File: config.mk
export PLATFORM = ihp-sg13g2
export DESIGN_NAME = alu_arbiter
export DESIGN_NICKNAME = d
export VERILOG_FILES = /design/src/rtl/alu_arbiter_pkg.sv /design/src/rtl/rr_arb2.sv /design/src/rtl/alu_arbiter.sv
export SDC_FILE = /design/constraint.sdc
export NUM_CORES = 1
export LEC_CHECK = 0
export ABC_CLOCK_PERIOD_IN_PS = 870
export BUFFER_PORTS_ARGS = -buffer_cell sg13g2_buf_2
export CAP_MARGIN = 20
export CORE_ASPECT_RATIO = 0.5
export CORE_MARGIN = 20
export CORE_UTILIZATION = 46
export DETAILED_ROUTE_END_ITERATION = 10
export HOLD_SLACK_MARGIN = 0.03
export PLACE_DENSITY = 0.85
export SYNTH_ARGS = -nofsm -noshare
export SYNTH_HDL_FRONTEND = slang
export SYNTH_SLANG_ARGS = --single-unit
File: constraint.sdc
create_clock -name clk_i -period 0.87 [get_ports clk_i]
set_input_delay 0.087 -clock clk_i [delete_from_list [all_inputs] [get_ports clk_i]]
set_output_delay 0.087 -clock clk_i [all_outputs]
set_load 0.02 [all_outputs]
File: src/rtl/alu_arbiter_pkg.sv
// Shared definitions for the two-requester ALU arbiter: op codes, FSM states,
// operand bundle and wait-counter helpers.
package alu_arbiter_pkg;

  // Default number of cycles operands are held on the ALU before sampling.
  localparam int unsigned AluWaitDefault = 2;

  // Wait counter width; covers the legal ALU_WAIT range 1..15.
  localparam int unsigned CntW = 4;

  // Op codes understood by the shared ALU. The arbiter never decodes them.
  typedef enum logic [2:0] {
    OpForward = 3'b000,
    OpAdd     = 3'b001,
    OpAnd     = 3'b010,
    OpOr      = 3'b011
  } alu_op_e;

  typedef enum logic {
    StIdle = 1'b0,
    StBusy = 1'b1
  } state_e;

  // Operands as presented to the ALU.
  typedef struct packed {
    logic [7:0] data1;
    logic [7:0] data2;
    logic [2:0] select;
  } operands_t;

  // Counter load value: the grant cycle itself counts as the first wait cycle.
  function automatic logic [CntW-1:0] wait_load(input int unsigned alu_wait);
    return CntW'(alu_wait - 1);
  endfunction

endpackage

File: src/rtl/rr_arb2.sv
// Two-way round-robin winner selection with a last-grant pointer.
module rr_arb2 (
  input  logic       clk_i,
  input  logic       reset_i,
  input  logic [1:0] req_i,
  input  logic       update_i,
  output logic       valid_o,
  output logic       winner_o
);

  logic last_q;
  logic last_d;
  logic winner;

  // Single requester wins outright; on a tie the one not granted last wins.
  always_comb begin
    winner = 1'b0;
    unique case (req_i)
      2'b01:   winner = 1'b0;
      2'b10:   winner = 1'b1;
      2'b11:   winner = ~last_q;
      default: winner = 1'b0;
    endcase
  end

  // Pointer tracks the winner of every accepted grant.
  always_comb begin
    last_d = last_q;
    if (update_i && (|req_i)) begin
      last_d = winner;
    end
  end

  // Pointer register; reset to 1 so requester 0 wins the first tie.
  always_ff @(posedge clk_i) begin
    if (reset_i) begin
      last_q <= 1'b1;
    end else begin
      last_q <= last_d;
    end
  end

  assign valid_o  = |req_i;
  assign winner_o = winner;

endmodule

File: src/rtl/alu_arbiter.sv
// Arbitrates two requesters onto one shared, externally instantiated ALU.
// Operands are held for ALU_WAIT cycles, then the ALU result is registered.
module alu_arbiter
  import alu_arbiter_pkg::*;
#(
  // Legal range 1..15.
  parameter int unsigned ALU_WAIT = AluWaitDefault
) (
  input  logic       clk_i,
  input  logic       reset_i,
  input  logic       req0_i,
  input  logic       req1_i,
  input  logic [7:0] data1_0_i,
  input  logic [7:0] data2_0_i,
  input  logic [7:0] data1_1_i,
  input  logic [7:0] data2_1_i,
  input  logic [2:0] select0_i,
  input  logic [2:0] select1_i,
  output logic       gnt0_o,
  output logic       gnt1_o,
  output logic [7:0] alu_data1_o,
  output logic [7:0] alu_data2_o,
  output logic [2:0] alu_select_o,
  input  logic [7:0] alu_result_i,
  output logic [7:0] result_o,
  output logic       result_valid_o,
  output logic       result_id_o
);

  state_e          state_q;
  logic [CntW-1:0] cnt_q;
  operands_t       ops_q;
  operands_t       ops_d;
  logic            owner_q;
  logic            gnt0_q;
  logic            gnt1_q;
  logic [7:0]      result_q;
  logic            result_valid_q;
  logic            result_id_q;

  logic            arb_en;
  logic            req_any;
  logic            winner;

  // Arbitration only counts while idle; requests during BUSY are ignored.
  assign arb_en = (state_q == StIdle);

  rr_arb2 u_rr_arb2 (
    .clk_i    (clk_i),
    .reset_i  (reset_i),
    .req_i    ({req1_i, req0_i}),
    .update_i (arb_en),
    .valid_o  (req_any),
    .winner_o (winner)
  );

  // Operand mux selecting the current winner's inputs.
  always_comb begin
    ops_d = '{data1: data1_0_i, data2: data2_0_i, select: select0_i};
    if (winner) begin
      ops_d = '{data1: data1_1_i, data2: data2_1_i, select: select1_i};
    end
  end

  // Control FSM, wait counter and all registered outputs.
  always_ff @(posedge clk_i) begin
    if (reset_i) begin
      state_q        <= StIdle;
      cnt_q          <= '0;
      ops_q          <= '0;
      owner_q        <= 1'b0;
      gnt0_q         <= 1'b0;
      gnt1_q         <= 1'b0;
      result_q       <= 8'h00;
      result_valid_q <= 1'b0;
      result_id_q    <= 1'b0;
    end else begin
      gnt0_q         <= 1'b0;
      gnt1_q         <= 1'b0;
      result_valid_q <= 1'b0;
      unique case (state_q)
        StIdle: begin
          if (req_any) begin
            ops_q   <= ops_d;
            owner_q <= winner;
            gnt0_q  <= ~winner;
            gnt1_q  <= winner;
            cnt_q   <= wait_load(ALU_WAIT);
            state_q <= StBusy;
          end
        end
        StBusy: begin
          if (cnt_q != '0) begin
            cnt_q <= cnt_q - 1'b1;
          end else begin
            result_q       <= alu_result_i;
            result_id_q    <= owner_q;
            result_valid_q <= 1'b1;
            state_q        <= StIdle;
          end
        end
        default: state_q <= StIdle;
      endcase
    end
  end

  assign gnt0_o         = gnt0_q;
  assign gnt1_o         = gnt1_q;
  assign alu_data1_o    = ops_q.data1;
  assign alu_data2_o    = ops_q.data2;
  assign alu_select_o   = ops_q.select;
  assign result_o       = result_q;
  assign result_valid_o = result_valid_q;
  assign result_id_o    = result_id_q;

  gnt_exclusive_a: assert property (@(posedge clk_i) disable iff (reset_i)
    !(gnt0_q && gnt1_q));

endmodule

==> results of run 1 <==
## synth_stat cells (all sizes together)
cell,instances
nor2,4
nand2b,2
inv,22
nand3b,3
and4,1
a21oi,3
buf,26
nor3,3
nand3,1
or3,1
mux2,10
and2,22
and3,1
nor2b,19
o21ai,24
dfrbpq,38
a221oi,38
nor4,1
or2,1
nand4,1
nand2,3
tiehi,1
## cell type report
cell class              count  area (µm²)  area share
inverters                  22         122      0.0231
flip-flops and latches     38        1870       0.355
clock inverters             2        10.9     0.00207
repair buffers            125        1270       0.241
tie cells                  38         276      0.0524
clock buffers               9         131      0.0248
multi-input cells         138        1590       0.302
## power breakdown
part           total (µW)  internal, µW  switching (µW)
Clock                 777           386             392
Sequential           2610          2560            55.4
Combinational         833           410             423
## stage by stage
stage	instances	TNS (ns)
after floorplan	262	0
after global placement	352	-0.00720
after detailed placement	352	-0.353
final	372	0
after CTS	364	0
after global routing	372	-0.0311
## metal layers
| metal | up-vias | track usage | routed length [µm] |
|---|---|---|---|
| Metal2 | 970 | 0.202 | 5290 |
| Metal3 | 95 | 0.0967 | 3480 |
| Metal5 | - | 0 | 0 |
| Metal4 | 0 | 0.00159 | 471 |
| Metal1 | 1096 | - | - |
## state kept, by name, indices dropped and copies added, names as in the netlist
name	flops
gnt0_o	1
result_o	8
alu_data1_o	8
state_q	1
owner_q	1
u_rr_arb2.last_q	1
alu_select_o	3
result_valid_o	1
gnt1_o	1
cnt_q	4
alu_data2_o	8
result_id_o	1
## critical path: cells and delay by family, from the launching register on
family	cells	cell delay (ns)
DFF	1	0.21
and+or+nand+nor	1	0.09
buffers and inverters	1	0.12
AOI/OAI and AO/OA	2	0.28
## cells by family (layout without fill, tap and decap cells)
kind of cell	count (synthesis)	after routing	share of synthesized area
AOI/OAI and AO/OA	65	65	0.208
and+or+nand+nor	63	63	0.155
DFF	38	38	0.486
buffers and inverters	48	158	0.100
muxes	10	10	0.0488
other	1	38	0.00189
## what timing repair did
action / in CTS / in global routing
hold endpoints to repair: 1 / 2
gates resized for setup: 3 / 4
cloned: 0 / 0
endpoints found under the setup margin: 16 / 25
setup buffers: 0 / 6
pin swaps: 0 / 6
hold buffers: 1 / 2
## worst min path at each step
stage	cells after the start	slack, ns	endpoint	start
6_report	3	0.05	alu_select_o[2]	select0_i[2]
5_1_grt	3	0.03	alu_data2_o[3]	data2_0_i[3]
4_1_cts	3	0.03	alu_data1_o[5]	data1_0_i[5]
3_5_place_dp	3	0.28	alu_data1_o[2]	data1_0_i[2]
3_3_place_gp	3	0.27	alu_data1_o[0]	data1_0_i[0]
2_1_floorplan	2	0.21	alu_data1_o[0]	data1_0_i[0]
==> report_table.html, run 1 <==
<table>
<tr><th>Metric</th><th>Value</th></tr>
<tr><th colspan="2">Status</th></tr>
<tr><td>Run status</td><td>completed</td></tr>
<tr><th colspan="2">Timing</th></tr>
<tr><td>Rel. slew slack</td><td>0.919</td></tr>
<tr><td>Unrepaired setup endpoints after global routing</td><td>yes</td></tr>
<tr><td>Min Hold Slack</td><td>0.0462 ns</td></tr>
<tr><td>Endpoints failing setup</td><td>0</td></tr>
<tr><td>Final hold vios</td><td>0</td></tr>
<tr><td>Tightest Pin Transition</td><td>0.203 ns</td></tr>
<tr><td>Highest achievable clock rate</td><td>1.21 GHz</td></tr>
<tr><td>Number of max-fanout violations in the final report</td><td>0</td></tr>
<tr><td>Worst clock skew on the final layout</td><td>0.00358 ns</td></tr>
<tr><td>Final number of max-transition violations</td><td>0</td></tr>
<tr><td>Setup ws final</td><td>roughly 0.043 ns</td></tr>
<tr><td>Period utilisation layout</td><td>0.951</td></tr>
<tr><td>Final period demand of the worst path</td><td>about 0.83 ns</td></tr>
<tr><th colspan="2">Floorplan</th></tr>
<tr><td>Die Footprint</td><td>17700 µm²</td></tr>
<tr><td>Ports placed on the boundary</td><td>between 80 and 90</td></tr>
<tr><td># rows</td><td>16</td></tr>
<tr><td>Die Wd</td><td>169 µm</td></tr>
<tr><td>Vertical die dimension</td><td>about 100 µm</td></tr>
<tr><td>Taps Inserted</td><td>0</td></tr>
<tr><td>Area of the core region</td><td>7780 µm²</td></tr>
<tr><td>Starting density of the core</td><td>0.493</td></tr>
<tr><th colspan="2">Worst setup path</th></tr>
<tr><td>Largest fanout of any net on the critical path</td><td>8</td></tr>
<tr><td>Startpoint of the worst register-to-register path</td><td>u_rr_arb2.last_q</td></tr>
<tr><td>Cell with the largest stage delay on the worst path</td><td>dfrbpq_2</td></tr>
<tr><td>Endpoint type of the worst setup path</td><td>register</td></tr>
<tr><td>CP Data Required Time</td><td>0.96 ns</td></tr>
<tr><td>Most common cell type on the critical path</td><td>a221oi_1</td></tr>
<tr><td>Maximum cell stage delay along the critical path</td><td>roughly 0.21 ns</td></tr>
<tr><td>WP data arrival</td><td>0.92 ns</td></tr>
<tr><td>Count of cells along the worst register-to-register path</td><td>4</td></tr>
<tr><td>Cell-by-cell listing of the critical path</td><td>nand2_2 -&gt; buf_4 -&gt; a221oi_1 -&gt; a221oi_1</td></tr>
<tr><td>Capture point of the worst reg-to-reg path</td><td>alu_select_o[1]</td></tr>
<tr><td>Startpoint of the most critical setup path</td><td>u_rr_arb2.last_q</td></tr>
<tr><td>Type of element launching the critical path</td><td>register</td></tr>
<tr><td>CP Class</td><td>reg -&gt; reg</td></tr>
<tr><td>Crit path to</td><td>alu_select_o[1]</td></tr>
<tr><td>Slack of the worst reg-to-reg path</td><td>between 0.04 and 0.05 ns</td></tr>
<tr><th colspan="2">Place</th></tr>
<tr><td>Worst Setup Slack post-DPL</td><td>-0.0531 ns</td></tr>
<tr><td>Detailed Place HPWL</td><td>7.34 mm</td></tr>
<tr><td>Routability congestion estimate</td><td>0.532</td></tr>
<tr><td>Standard cell area after detailed placement</td><td>5000 µm²</td></tr>
<tr><td>Port bufs</td><td>80</td></tr>
<tr><th colspan="2">Drt</th></tr>
<tr><td>Number of iterations in the first detailed-routing pass</td><td>4</td></tr>
<tr><td>Routed via count divided by cell count</td><td>about 5.8</td></tr>
<tr><td>DRT Wirelength</td><td>9.24 mm</td></tr>
<tr><td>First-iteration detailed-routing DRC count</td><td>135</td></tr>
<tr><td>Antenna Nets Post-Route</td><td>0</td></tr>
<tr><td>Total DRC errors in the routed layout</td><td>0</td></tr>
<tr><td>Routed wirelength normalized by instance count</td><td>24.8 µm</td></tr>
<tr><td>Via total after detailed routing</td><td>2161</td></tr>
<tr><th colspan="2">Power and ir drop</th></tr>
<tr><td>Tot Pwr</td><td>4220 µW</td></tr>
<tr><td>Maximum resistive drop on vdd</td><td>8.31 mV</td></tr>
<tr><td>Power density normalized to cell area</td><td>803 nW/µm²</td></tr>
<tr><td>Leak</td><td>between 0.15 and 0.2 µW</td></tr>
<tr><th colspan="2">Layout</th></tr>
<tr><td>Most common cell after layout, fill and taps aside</td><td>buf_2</td></tr>
<tr><td>Nets@finish</td><td>422</td></tr>
<tr><td>Area growth syn-to-layout</td><td>37.3%</td></tr>
<tr><td>Ant. Diodes</td><td>0</td></tr>
<tr><td>Fraction of layout cells with a size suffix above 1</td><td>0.331</td></tr>
<tr><td>Final cell utilization of the core</td><td>0.676</td></tr>
<tr><td>Post-route cell area</td><td>5260 µm²</td></tr>
<tr><td>Highest-count cells in the layout ignoring fill and taps</td><td>buf_2 (88), a221oi_1 (38), tiehi (38)</td></tr>
<tr><td>Number of fillers in the final layout</td><td>374</td></tr>
<tr><th colspan="2">Clocking</th></tr>
<tr><td>CTS buffer count</td><td>9</td></tr>
<tr><td>H-Tree Depth</td><td>3</td></tr>
<tr><td>Maximum clock insertion buffer count</td><td>2</td></tr>
<tr><td>TritonCTS clock tree</td><td>done</td></tr>
<tr><td>Clock sink count</td><td>38</td></tr>
<tr><td>Root buffer cell</td><td>buf_4</td></tr>
<tr><td>Clock edge transition at the registers on the reported setup and hold paths</td><td>0.04 ns</td></tr>
<tr><td>Skew-Pair Late Insertion Delay</td><td>about 0.23 ns</td></tr>
<tr><th colspan="2">Job</th></tr>
<tr><td>Count of maximum capacitance violations</td><td>0</td></tr>
<tr><th colspan="2">Synth</th></tr>
<tr><td>Most area-hungry cell type in the Yosys netlist</td><td>dfrbpq_1</td></tr>
<tr><td>Area share of the largest cell type after synthesis</td><td>0.486</td></tr>
<tr><td>Number of cells produced by synthesis</td><td>225</td></tr>
<tr><td>Average cell area after synthesis</td><td>17.0 µm²</td></tr>
<tr><td>Yosys cell types</td><td>29</td></tr>
<tr><td>Top post-synthesis cells by area</td><td>dfrbpq_1 (49%), a221oi_1 (14%), o21ai_1 (5.7%)</td></tr>
<tr><td>Total of flip-flops plus latches after synthesis</td><td>38</td></tr>
<tr><td>Synth warnings</td><td>1</td></tr>
<tr><td>Total standard cell area after synthesis</td><td>3830 µm²</td></tr>
<tr><td>Proportion of synthesized chip area in sequential cells</td><td>0.486</td></tr>
<tr><th colspan="2">Global routing</th></tr>
<tr><td>Global route total overflow</td><td>0</td></tr>
<tr><td>Global-route wire length before repair</td><td>14.2 mm</td></tr>
<tr><td>Maximum number of pins on one net before global-route repair</td><td>9</td></tr>
<tr><td>Aggregate global-route resource usage</td><td>0.0715</td></tr>
<tr><td>Number of antenna violations at the first check in global routing</td><td>0</td></tr>
<tr><td>Number of global-route vias before repair</td><td>2137</td></tr>
<tr><th colspan="2">Min path</th></tr>
<tr><td>HP Class</td><td>in -&gt; reg</td></tr>
</table>
No activity file was read; power rests on OpenSTA's default activity.
==> inputs of run 2 (changes only) <==
- BUFFER_PORTS_ARGS: -buffer_cell sg13g2_buf_2 -> -buffer_cell sg13g2_buf_4
==> report_table.html, run 2 (same netlist as run 1, synthesis figures left out) <==
<table>
<tr><th>Metric</th><th>Value</th></tr>
<tr><th colspan="2">Timing</th></tr>
<tr><td>Worst clock skew on the final layout</td><td>0.00643 ns (+0.00285 ns)</td></tr>
<tr><td>Final hold vios</td><td>0 (unchanged)</td></tr>
<tr><td>Rel. slew slack</td><td>0.929 (+0.00956)</td></tr>
<tr><td>Period utilisation layout</td><td>1.00 (+0.0531)</td></tr>
<tr><td>Final number of max-transition violations</td><td>0 (unchanged)</td></tr>
<tr><td>Min Hold Slack</td><td>0.0478 ns (+0.00161 ns)</td></tr>
<tr><td>Number of max-fanout violations in the final report</td><td>0 (unchanged)</td></tr>
<tr><td>Unrepaired setup endpoints after global routing</td><td>yes</td></tr>
<tr><td>Final period demand of the worst path</td><td>0.874 ns (+0.0462 ns)</td></tr>
<tr><td>Tightest Pin Transition</td><td>0.179 ns (-0.0240 ns)</td></tr>
<tr><td>Setup ws final</td><td>-0.00364 ns (-0.0462 ns)</td></tr>
<tr><td>Total negative slack for setup checks</td><td>-0.00710 ns (-0.00710 ns)</td></tr>
<tr><td>Highest achievable clock rate</td><td>1.14 GHz (-5.3%)</td></tr>
<tr><td>Endpoints failing setup</td><td>2 (+2)</td></tr>
<tr><th colspan="2">Floorplan</th></tr>
<tr><td>Die Footprint</td><td>17700 µm² (unchanged)</td></tr>
<tr><td>Die Wd</td><td>169 µm (unchanged)</td></tr>
<tr><td>Ports placed on the boundary</td><td>81 (unchanged)</td></tr>
<tr><td># rows</td><td>16 (unchanged)</td></tr>
<tr><td>Taps Inserted</td><td>0 (unchanged)</td></tr>
<tr><td>Area of the core region</td><td>7780 µm² (unchanged)</td></tr>
<tr><td>Starting density of the core</td><td>0.493 (unchanged)</td></tr>
<tr><td>Vertical die dimension</td><td>105 µm (unchanged)</td></tr>
<tr><th colspan="2">Layout</th></tr>
<tr><td>Ant. Diodes</td><td>0 (unchanged)</td></tr>
<tr><td>Fraction of layout cells with a size suffix above 1</td><td>0.326 (-0.00444)</td></tr>
<tr><td>Most common cell after layout, fill and taps aside</td><td>buf_4</td></tr>
<tr><td>Post-route non-filler standard cell count</td><td>374 (+0.54%)</td></tr>
<tr><td>Post-route cell area</td><td>5730 µm² (+8.9%)</td></tr>
<tr><td>Area growth syn-to-layout</td><td>49.5%</td></tr>
<tr><td>Highest-count cells in the layout ignoring fill and taps</td><td>buf_4 (94), a221oi_1 (38), tiehi (38)</td></tr>
<tr><td>Nets@finish</td><td>424 (+0.47%)</td></tr>
<tr><td>Number of fillers in the final layout</td><td>355 (-5.1%)</td></tr>
<tr><th colspan="2">Min path</th></tr>
<tr><td>Hold path start</td><td>select0_i[1]</td></tr>
<tr><td>End point of the worst hold path</td><td>alu_select_o[1]</td></tr>
<tr><td>HP Class</td><td>in -&gt; reg</td></tr>
<tr><td>Worst Hold Depth</td><td>3 (unchanged)</td></tr>
<tr><th colspan="2">Clocking</th></tr>
<tr><td>Skew-Pair Late Insertion Delay</td><td>0.23 ns (about the same)</td></tr>
<tr><td>Clock sink count</td><td>38 (unchanged)</td></tr>
<tr><td>Maximum clock insertion buffer count</td><td>2 (unchanged)</td></tr>
<tr><td>Root buffer cell</td><td>buf_4</td></tr>
<tr><td>TritonCTS clock tree</td><td>done</td></tr>
<tr><td>H-Tree Depth</td><td>3 (unchanged)</td></tr>
<tr><td>CTS buffer count</td><td>9 (unchanged)</td></tr>
<tr><td>Clock edge transition at the registers on the reported setup and hold paths</td><td>0.05 ns (about the same)</td></tr>
<tr><th colspan="2">Worst setup path</th></tr>
<tr><td>Type of element launching the critical path</td><td>register</td></tr>
<tr><td>Capture point of the worst reg-to-reg path</td><td>alu_select_o[2]</td></tr>
<tr><td>Largest fanout of any net on the critical path</td><td>7 (-1)</td></tr>
<tr><td>WP data arrival</td><td>0.95 ns (+0.03 ns)</td></tr>
<tr><td>Endpoint type of the worst setup path</td><td>register</td></tr>
<tr><td>CP Class</td><td>reg -&gt; reg</td></tr>
<tr><td>Count of cells along the worst register-to-register path</td><td>5 (+1)</td></tr>
<tr><td>Startpoint of the worst register-to-register path</td><td>u_rr_arb2.last_q</td></tr>
<tr><td>Slack of the worst reg-to-reg path</td><td>-0.004 ns (-0.05 ns)</td></tr>
<tr><td>CP Data Required Time</td><td>0.95 ns (about the same)</td></tr>
<tr><th colspan="2">Place</th></tr>
<tr><td>Port bufs</td><td>80 (unchanged)</td></tr>
<tr><td>Detailed Place HPWL</td><td>7.86 mm (+7.1%)</td></tr>
<tr><td>Worst Setup Slack post-DPL</td><td>-0.0734 ns (-0.0203 ns)</td></tr>
<tr><td>Standard cell area after detailed placement</td><td>5450 µm² (+8.9%)</td></tr>
<tr><td>Routability congestion estimate</td><td>0.528 (-0.83%)</td></tr>
<tr><td>Number of placed instances, taps included</td><td>355 (+0.85%)</td></tr>
<tr><th colspan="2">Global routing</th></tr>
<tr><td>Maximum number of pins on one net before global-route repair</td><td>9 (unchanged)</td></tr>
<tr><td>Global-route wire length before repair</td><td>15.1 mm (+6.5%)</td></tr>
<tr><td>Aggregate global-route resource usage</td><td>0.0761 (+0.00460)</td></tr>
<tr><td>Global route total overflow</td><td>0 (unchanged)</td></tr>
<tr><td>Number of antenna violations at the first check in global routing</td><td>0 (unchanged)</td></tr>
<tr><td>Number of global-route vias before repair</td><td>2195 (+2.7%)</td></tr>
<tr><th colspan="2">Drt</th></tr>
<tr><td>Routed wirelength normalized by instance count</td><td>26.2 µm (+5.6%)</td></tr>
<tr><td>Antenna Nets Post-Route</td><td>0 (unchanged)</td></tr>
<tr><td>DRT Wirelength</td><td>9.81 mm (+6.1%)</td></tr>
<tr><td>Metal3 wirelength from detailed routing</td><td>3.65 mm (+4.7%)</td></tr>
<tr><td>Number of iterations in the first detailed-routing pass</td><td>4 (unchanged)</td></tr>
<tr><td>Via total after detailed routing</td><td>2150 (-0.51%)</td></tr>
<tr><td>First-iteration detailed-routing DRC count</td><td>95 (-30%)</td></tr>
<tr><td>Routed via count divided by cell count</td><td>5.75 (-1.0%)</td></tr>
<tr><td>DRT Metal2 WL</td><td>5.70 mm (+7.7%)</td></tr>
<tr><td>Metal4 Routed Length</td><td>433 µm (-8.1%)</td></tr>
<tr><td>Total DRC errors in the routed layout</td><td>0 (unchanged)</td></tr>
<tr><th colspan="2">Status</th></tr>
<tr><td>Run status</td><td>finished with violations</td></tr>
<tr><td>Failing checks</td><td>setup timing</td></tr>
<tr><th colspan="2">Job</th></tr>
<tr><td>Count of maximum capacitance violations</td><td>0 (unchanged)</td></tr>
<tr><th colspan="2">Power and ir drop</th></tr>
<tr><td>Maximum resistive drop on vdd</td><td>6.93 mV (-17%)</td></tr>
<tr><td>Power density normalized to cell area</td><td>763 nW/µm² (-5.0%)</td></tr>
<tr><td>Leak</td><td>0.178 µW (-8.8%)</td></tr>
</table>
run 2: cell types whose count changed in the layout (fill, tap and decap cells not counted), moves of 2 or more:
cell,before,now
buf_2,88,5
buf_4,15,94
buf_8,8,10
buf_1,20,25
run 2: what timing repair did:
| item | in CTS | in global routing |
|---|---|---|
| setup endpoints to repair | 18 | 21 |
| pin swaps | 2 | 2 |
| endpoints found under the hold margin | 1 | 1 |
| resized for setup | 8 | 6 |
| setup buffers | 2 | 4 |
| hold buffers | 1 | 1 |
run 2: metal layers:
layer   up-vias  GRT usage  part of all wire
Metal4        3          0             0.044
Metal3       70      0.104              0.37
Metal5        -          0            0.0034
Metal1     1095          -                 -
Metal2      982      0.216              0.58
run 2: power breakdown:
group	internal [µW]	switching, µW
combinational	526	436
clock	386	401
sequential	2560	63.4
total	3470	900
run 2: worst max-delay path, stage by stage (launching register included):
cell,delay (ns)
dfrbpq_2,0.21
and2_2,0.15
buf_8,0.10
buf_1,0.08
o21ai_1,0.06
a221oi_1,0.12
run 2: how the worst max path moves through the flow:
stage / from / endpoint / cells after the start
4_1_cts: state_q / alu_data2_o[7] / 4
3_3_place_gp: req1_i / alu_data2_o[7] / 5
3_5_place_dp: u_rr_arb2.last_q / alu_data1_o[3] / 4
6_report: u_rr_arb2.last_q / alu_select_o[2] / 5
5_1_grt: state_q / alu_data2_o[7] / 3
2_1_floorplan: cnt_q[0] / result_o[2] / 4
run 2: layout make-up:
type | count | area (µm²) | area share
flip-flops and latches | 38 | 1870 | 0.326
repair buffers | 127 | 1730 | 0.302
multi-input cells | 138 | 1590 | 0.278
tie cells | 38 | 276 | 0.0481
clock buffers | 9 | 131 | 0.0228
inverters | 22 | 122 | 0.0212
clock inverters | 2 | 10.9 | 0.00190
run 2: stage by stage:
stage	power, µW	utilization
floorplan	3100	-
global placement	3520	0.700
detailed placement	3560	0.700
CTS	4370	0.727
global route	4540	0.736
finish	4370	0.736
==> inputs of run 3 (changes only) <==
- ABC_AREA: not set -> 1
- CORE_ASPECT_RATIO: 0.5 -> not set
- CORE_UTILIZATION: 46 -> 45
- PLACE_DENSITY: 0.85 -> 0.78
==> report_table.html, run 3 <==
<table>
<tr><th>Metric</th><th>Value</th></tr>
<tr><th colspan="2">Power and ir drop</th></tr>
<tr><td>Leak</td><td>0.166 µW (-6.7%)</td></tr>
<tr><td>Maximum resistive drop on vdd</td><td>8.25 mV (+19%)</td></tr>
<tr><td>Tot Pwr</td><td>4350 µW (-0.50%)</td></tr>
<tr><td>Power density normalized to cell area</td><td>829 nW/µm² (+8.7%)</td></tr>
<tr><th colspan="2">Layout</th></tr>
<tr><td>Number of fillers in the final layout</td><td>335 (-5.6%)</td></tr>
<tr><td>Fraction of layout cells with a size suffix above 1</td><td>0.350 (+0.0242)</td></tr>
<tr><td>Nets@finish</td><td>401 (-5.4%)</td></tr>
<tr><td>Most common cell after layout, fill and taps aside</td><td>buf_4</td></tr>
<tr><td>Post-route cell area</td><td>5240 µm² (-8.5%)</td></tr>
<tr><td>Area of all sequential standard cells</td><td>1870 µm² (+0.19%)</td></tr>
<tr><td>Combined area of the multi-input logic cells</td><td>1160 µm² (-27%)</td></tr>
<tr><td>Post-route non-filler standard cell count</td><td>351 (-6.1%)</td></tr>
<tr><td>Area growth syn-to-layout</td><td>54.8%</td></tr>
<tr><td>Ant. Diodes</td><td>0 (unchanged)</td></tr>
<tr><td>Highest-count cells in the layout ignoring fill and taps</td><td>buf_4 (91), a21oi_1 (43), tiehi (38)</td></tr>
<tr><th colspan="2">Timing</th></tr>
<tr><td>Final period demand of the worst path</td><td>0.850 ns (-0.0239 ns)</td></tr>
<tr><td>Unrepaired setup endpoints after global routing</td><td>yes</td></tr>
<tr><td>Worst clock skew on the final layout</td><td>0.00496 ns (-0.00146 ns)</td></tr>
<tr><td>Tightest Pin Transition</td><td>0.166 ns (-0.0127 ns)</td></tr>
<tr><td>Highest achievable clock rate</td><td>1.18 GHz (+2.8%)</td></tr>
<tr><td>Final number of max-transition violations</td><td>0 (unchanged)</td></tr>
<tr><td>Min Hold Slack</td><td>0.0446 ns (-0.00326 ns)</td></tr>
<tr><td>Rel. slew slack</td><td>0.934 (+0.00508)</td></tr>
<tr><td>Period utilisation layout</td><td>0.977 (-0.0275)</td></tr>
<tr><td>Number of max-fanout violations in the final report</td><td>0 (unchanged)</td></tr>
<tr><td>Endpoints failing setup</td><td>0 (-2)</td></tr>
<tr><td>Final hold vios</td><td>0 (unchanged)</td></tr>
<tr><td>Total negative slack for setup checks</td><td>0 ns (+0.00710 ns)</td></tr>
<tr><th colspan="2">Synth</th></tr>
<tr><td>Share of cell area taken by muxes after synthesis</td><td>0 (-0.0488)</td></tr>
<tr><td>Total standard cell area after synthesis</td><td>3390 µm² (-12%)</td></tr>
<tr><td>Area fraction in compound gates after synthesis</td><td>0.238 (+0.0306)</td></tr>
<tr><td>Proportion of synthesized chip area in sequential cells</td><td>0.550 (+0.0640)</td></tr>
<tr><td>Most area-hungry cell type in the Yosys netlist</td><td>dfrbpq_1</td></tr>
<tr><td>Total of flip-flops plus latches after synthesis</td><td>38 (unchanged)</td></tr>
<tr><td>Combinational family with the most area after synthesis</td><td>compound AO/OA/AOI/OAI gates</td></tr>
<tr><td>Top post-synthesis cells by area</td><td>dfrbpq_1 (55%), a21oi_1 (12%), o21ai_1 (8.0%)</td></tr>
<tr><td>Area share of the largest cell type after synthesis</td><td>0.550 (+0.0640)</td></tr>
<tr><td>Synth warnings</td><td>1 (unchanged)</td></tr>
<tr><td>Number of cells produced by synthesis</td><td>197 (-12%)</td></tr>
<tr><td>Most frequent cell after synthesis</td><td>a21oi_1</td></tr>
<tr><td>Predominant post-synthesis flop cell</td><td>dfrbpq_1</td></tr>
<tr><td>Post-synth top cells</td><td>a21oi_1 (43), dfrbpq_1 (38), o21ai_1 (30)</td></tr>
<tr><td>Average cell area after synthesis</td><td>17.2 µm² (+0.91%)</td></tr>
<tr><td>Post-synthesis share of cell area spent on xor and xnor gates</td><td>0.00857 (+0.00857)</td></tr>
<tr><td>Yosys cell types</td><td>21 (-28%)</td></tr>
<tr><td>Simple-gate share of the synthesized area</td><td>0.0959 (-0.0594)</td></tr>
<tr><th colspan="2">Drt</th></tr>
<tr><td>Total DRC errors in the routed layout</td><td>0 (unchanged)</td></tr>
<tr><td>First-iteration detailed-routing DRC count</td><td>92 (-3.2%)</td></tr>
<tr><td>Routed via count divided by cell count</td><td>4.86 (-15%)</td></tr>
<tr><td>Routed wirelength normalized by instance count</td><td>22.4 µm (-15%)</td></tr>
<tr><td>DRT Wirelength</td><td>7.87 mm (-20%)</td></tr>
<tr><td>Via total after detailed routing</td><td>1706 (-21%)</td></tr>
<tr><td>Number of iterations in the first detailed-routing pass</td><td>4 (unchanged)</td></tr>
<tr><td>Antenna Nets Post-Route</td><td>0 (unchanged)</td></tr>
<tr><th colspan="2">Clocking</th></tr>
<tr><td>Root buffer cell</td><td>buf_4</td></tr>
<tr><td>Skew-Pair Late Insertion Delay</td><td>0.22 ns (about the same)</td></tr>
<tr><td>Clock sink count</td><td>38 (unchanged)</td></tr>
<tr><td>Clock edge transition at the registers on the reported setup and hold paths</td><td>0.04 ns (about the same)</td></tr>
<tr><td>H-Tree Depth</td><td>3 (unchanged)</td></tr>
<tr><td>TritonCTS clock tree</td><td>done</td></tr>
<tr><td>CTS buffer count</td><td>9 (unchanged)</td></tr>
<tr><td>Maximum clock insertion buffer count</td><td>2 (unchanged)</td></tr>
<tr><th colspan="2">Place</th></tr>
<tr><td>Detailed Place HPWL</td><td>6.23 mm (-21%)</td></tr>
<tr><td>Routability congestion estimate</td><td>0.548 (+3.8%)</td></tr>
<tr><td>Standard cell area after detailed placement</td><td>4810 µm² (-12%)</td></tr>
<tr><td>Port bufs</td><td>80 (unchanged)</td></tr>
<tr><td>Number of placed instances, taps included</td><td>324 (-8.7%)</td></tr>
<tr><th colspan="2">Worst setup path</th></tr>
<tr><td>Capture point of the worst reg-to-reg path</td><td>result_o[1]</td></tr>
<tr><td>CP Buf/Inv Count</td><td>3 (+1)</td></tr>
<tr><td>WP data arrival</td><td>0.95 ns (about the same)</td></tr>
<tr><td>Largest fanout of any net on the critical path</td><td>6 (-1)</td></tr>
<tr><td>Cell-by-cell listing of the critical path</td><td>inv_4 -&gt; nor2_2 -&gt; nand3_1 -&gt; buf_4 -&gt; buf_2 -&gt; o21ai_1 -&gt; a21oi_2</td></tr>
<tr><td>Count of cells along the worst register-to-register path</td><td>7 (+2)</td></tr>
<tr><td>Type of element launching the critical path</td><td>register</td></tr>
<tr><td>CP Class</td><td>reg -&gt; reg</td></tr>
<tr><td>WP depth</td><td>7 (+2)</td></tr>
<tr><td>Maximum cell stage delay along the critical path</td><td>0.20 ns (about the same)</td></tr>
<tr><td>Startpoint of the worst register-to-register path</td><td>state_q</td></tr>
<tr><td>CP Data Required Time</td><td>0.97 ns (+0.02 ns)</td></tr>
<tr><td>Kind of cell adding the most delay to the critical path</td><td>buffers and inverters</td></tr>
<tr><td>Endpoint type of the worst setup path</td><td>register</td></tr>
<tr><td>Cell with the largest stage delay on the worst path</td><td>dfrbpq_2</td></tr>
<tr><td>Slack of the worst reg-to-reg path</td><td>0.02 ns (+0.02 ns)</td></tr>
<tr><th colspan="2">Global routing</th></tr>
<tr><td>Number of antenna violations at the first check in global routing</td><td>0 (unchanged)</td></tr>
<tr><td>Maximum number of pins on one net before global-route repair</td><td>9 (unchanged)</td></tr>
<tr><td>Global-route wire length before repair</td><td>11.7 mm (-23%)</td></tr>
<tr><td>Global route total overflow</td><td>0 (unchanged)</td></tr>
<tr><td>Number of global-route vias before repair</td><td>1824 (-17%)</td></tr>
<tr><td>Aggregate global-route resource usage</td><td>0.0677 (-0.00840)</td></tr>
<tr><th colspan="2">Floorplan</th></tr>
<tr><td>Taps Inserted</td><td>0 (unchanged)</td></tr>
<tr><td>Area of the core region</td><td>7190 µm² (-7.6%)</td></tr>
<tr><td>Starting density of the core</td><td>0.471 (-0.0213)</td></tr>
<tr><td>Ports placed on the boundary</td><td>81 (unchanged)</td></tr>
<tr><td># rows</td><td>22 (+6)</td></tr>
<tr><td>Vertical die dimension</td><td>127 µm (+21%)</td></tr>
<tr><td>Die Footprint</td><td>16100 µm² (-9.1%)</td></tr>
<tr><td>Die Wd</td><td>127 µm (-25%)</td></tr>
<tr><th colspan="2">Min path</th></tr>
<tr><td>Hold path start</td><td>data2_0_i[1]</td></tr>
<tr><td>Worst Hold Depth</td><td>3 (unchanged)</td></tr>
<tr><td>End point of the worst hold path</td><td>alu_data2_o[1]</td></tr>
<tr><td>HP Class</td><td>in -&gt; reg</td></tr>
<tr><th colspan="2">Status</th></tr>
<tr><td>Run status</td><td>completed</td></tr>
<tr><th colspan="2">Job</th></tr>
<tr><td>Count of maximum capacitance violations</td><td>0 (unchanged)</td></tr>
</table>
[run 3: cell types whose count changed in the layout (fill, tap and decap cells not counted), moves of 7 or more]
cell	delta
a21oi_1	+40
a21oi_2	+10
a221oi_1	-38
and2_1	-21
buf_1	-9
dlygate4sd3_1	+8
mux2_1	-7
nand2_1	+22
nor2b_1	-18
[run 3: metrics by stage]
stage / setup WS [ns] / util
after floorplan: 0.0802 / -
after global placement: 0.0425 / 0.670
after detailed placement: -0.00672 / 0.670
after CTS: 0.00490 / 0.704
after global routing: -0.0224 / 0.730
final: 0.0203 / 0.730
[run 3: what timing repair did]
action | CTS | global route
hold endpoints to repair | 7 | 5
setup buffers | 1 | 5
resized for setup | 3 | 14
hold buffers | 5 | 5
setup endpoints to repair | 7 | 28
pin swaps | 1 | 5
[run 3: logic make-up (layout without fill, tap and decap cells)]
kind of cell / Yosys count / after routing
DFF: 38 / 38
other: 1 / 38
xor gates and xnor gates: 2 / 2
buffers and inverters: 32 / 149
AOI/OAI and AO/OA: 83 / 83
and+or+nand+nor: 41 / 41
[run 3: cell type report]
type	count	area share
sequential	38	0.357
timing repair buffer	120	0.319
multi-input combinational	126	0.222
tie	38	0.0526
clock buffer	9	0.0249
inverter	18	0.0225
clock inverter	2	0.00208
[run 3: where the power goes]
part | switching, µW | internal, µW
Clock | 384 | 386
Combinational | 440 | 478
Sequential | 68.0 | 2590
Total | 893 | 3450
[run 3: layer usage]
layer / GRT usage / vias up / wire length [µm]
Metal1: - / 961 / -
Metal2: 0.172 / 722 / 4390
Metal3: 0.107 / 21 / 3390
Metal4: 0 / 2 / 80
Metal5: 0 / - / 5
[run 3: tightest hold or removal path: stages]
cell and delay, ns:
buf_4 0.06, nand2_1 0.03, a21oi_1 0.05
[run 3: worst max path at each step]
| stage | from | to | slack (ns) |
|---|---|---|---|
| global route | state_q | result_o[1] | -0.02 |
| global placement | state_q | result_o[0] | 0.04 |
| finish | state_q | result_o[1] | 0.02 |
| floorplan | state_q | alu_data1_o[3] | 0.08 |
| CTS | u_rr_arb2.last_q | alu_data1_o[0] | 0.005 |
| detailed placement | state_q | result_o[0] | -0.007 |
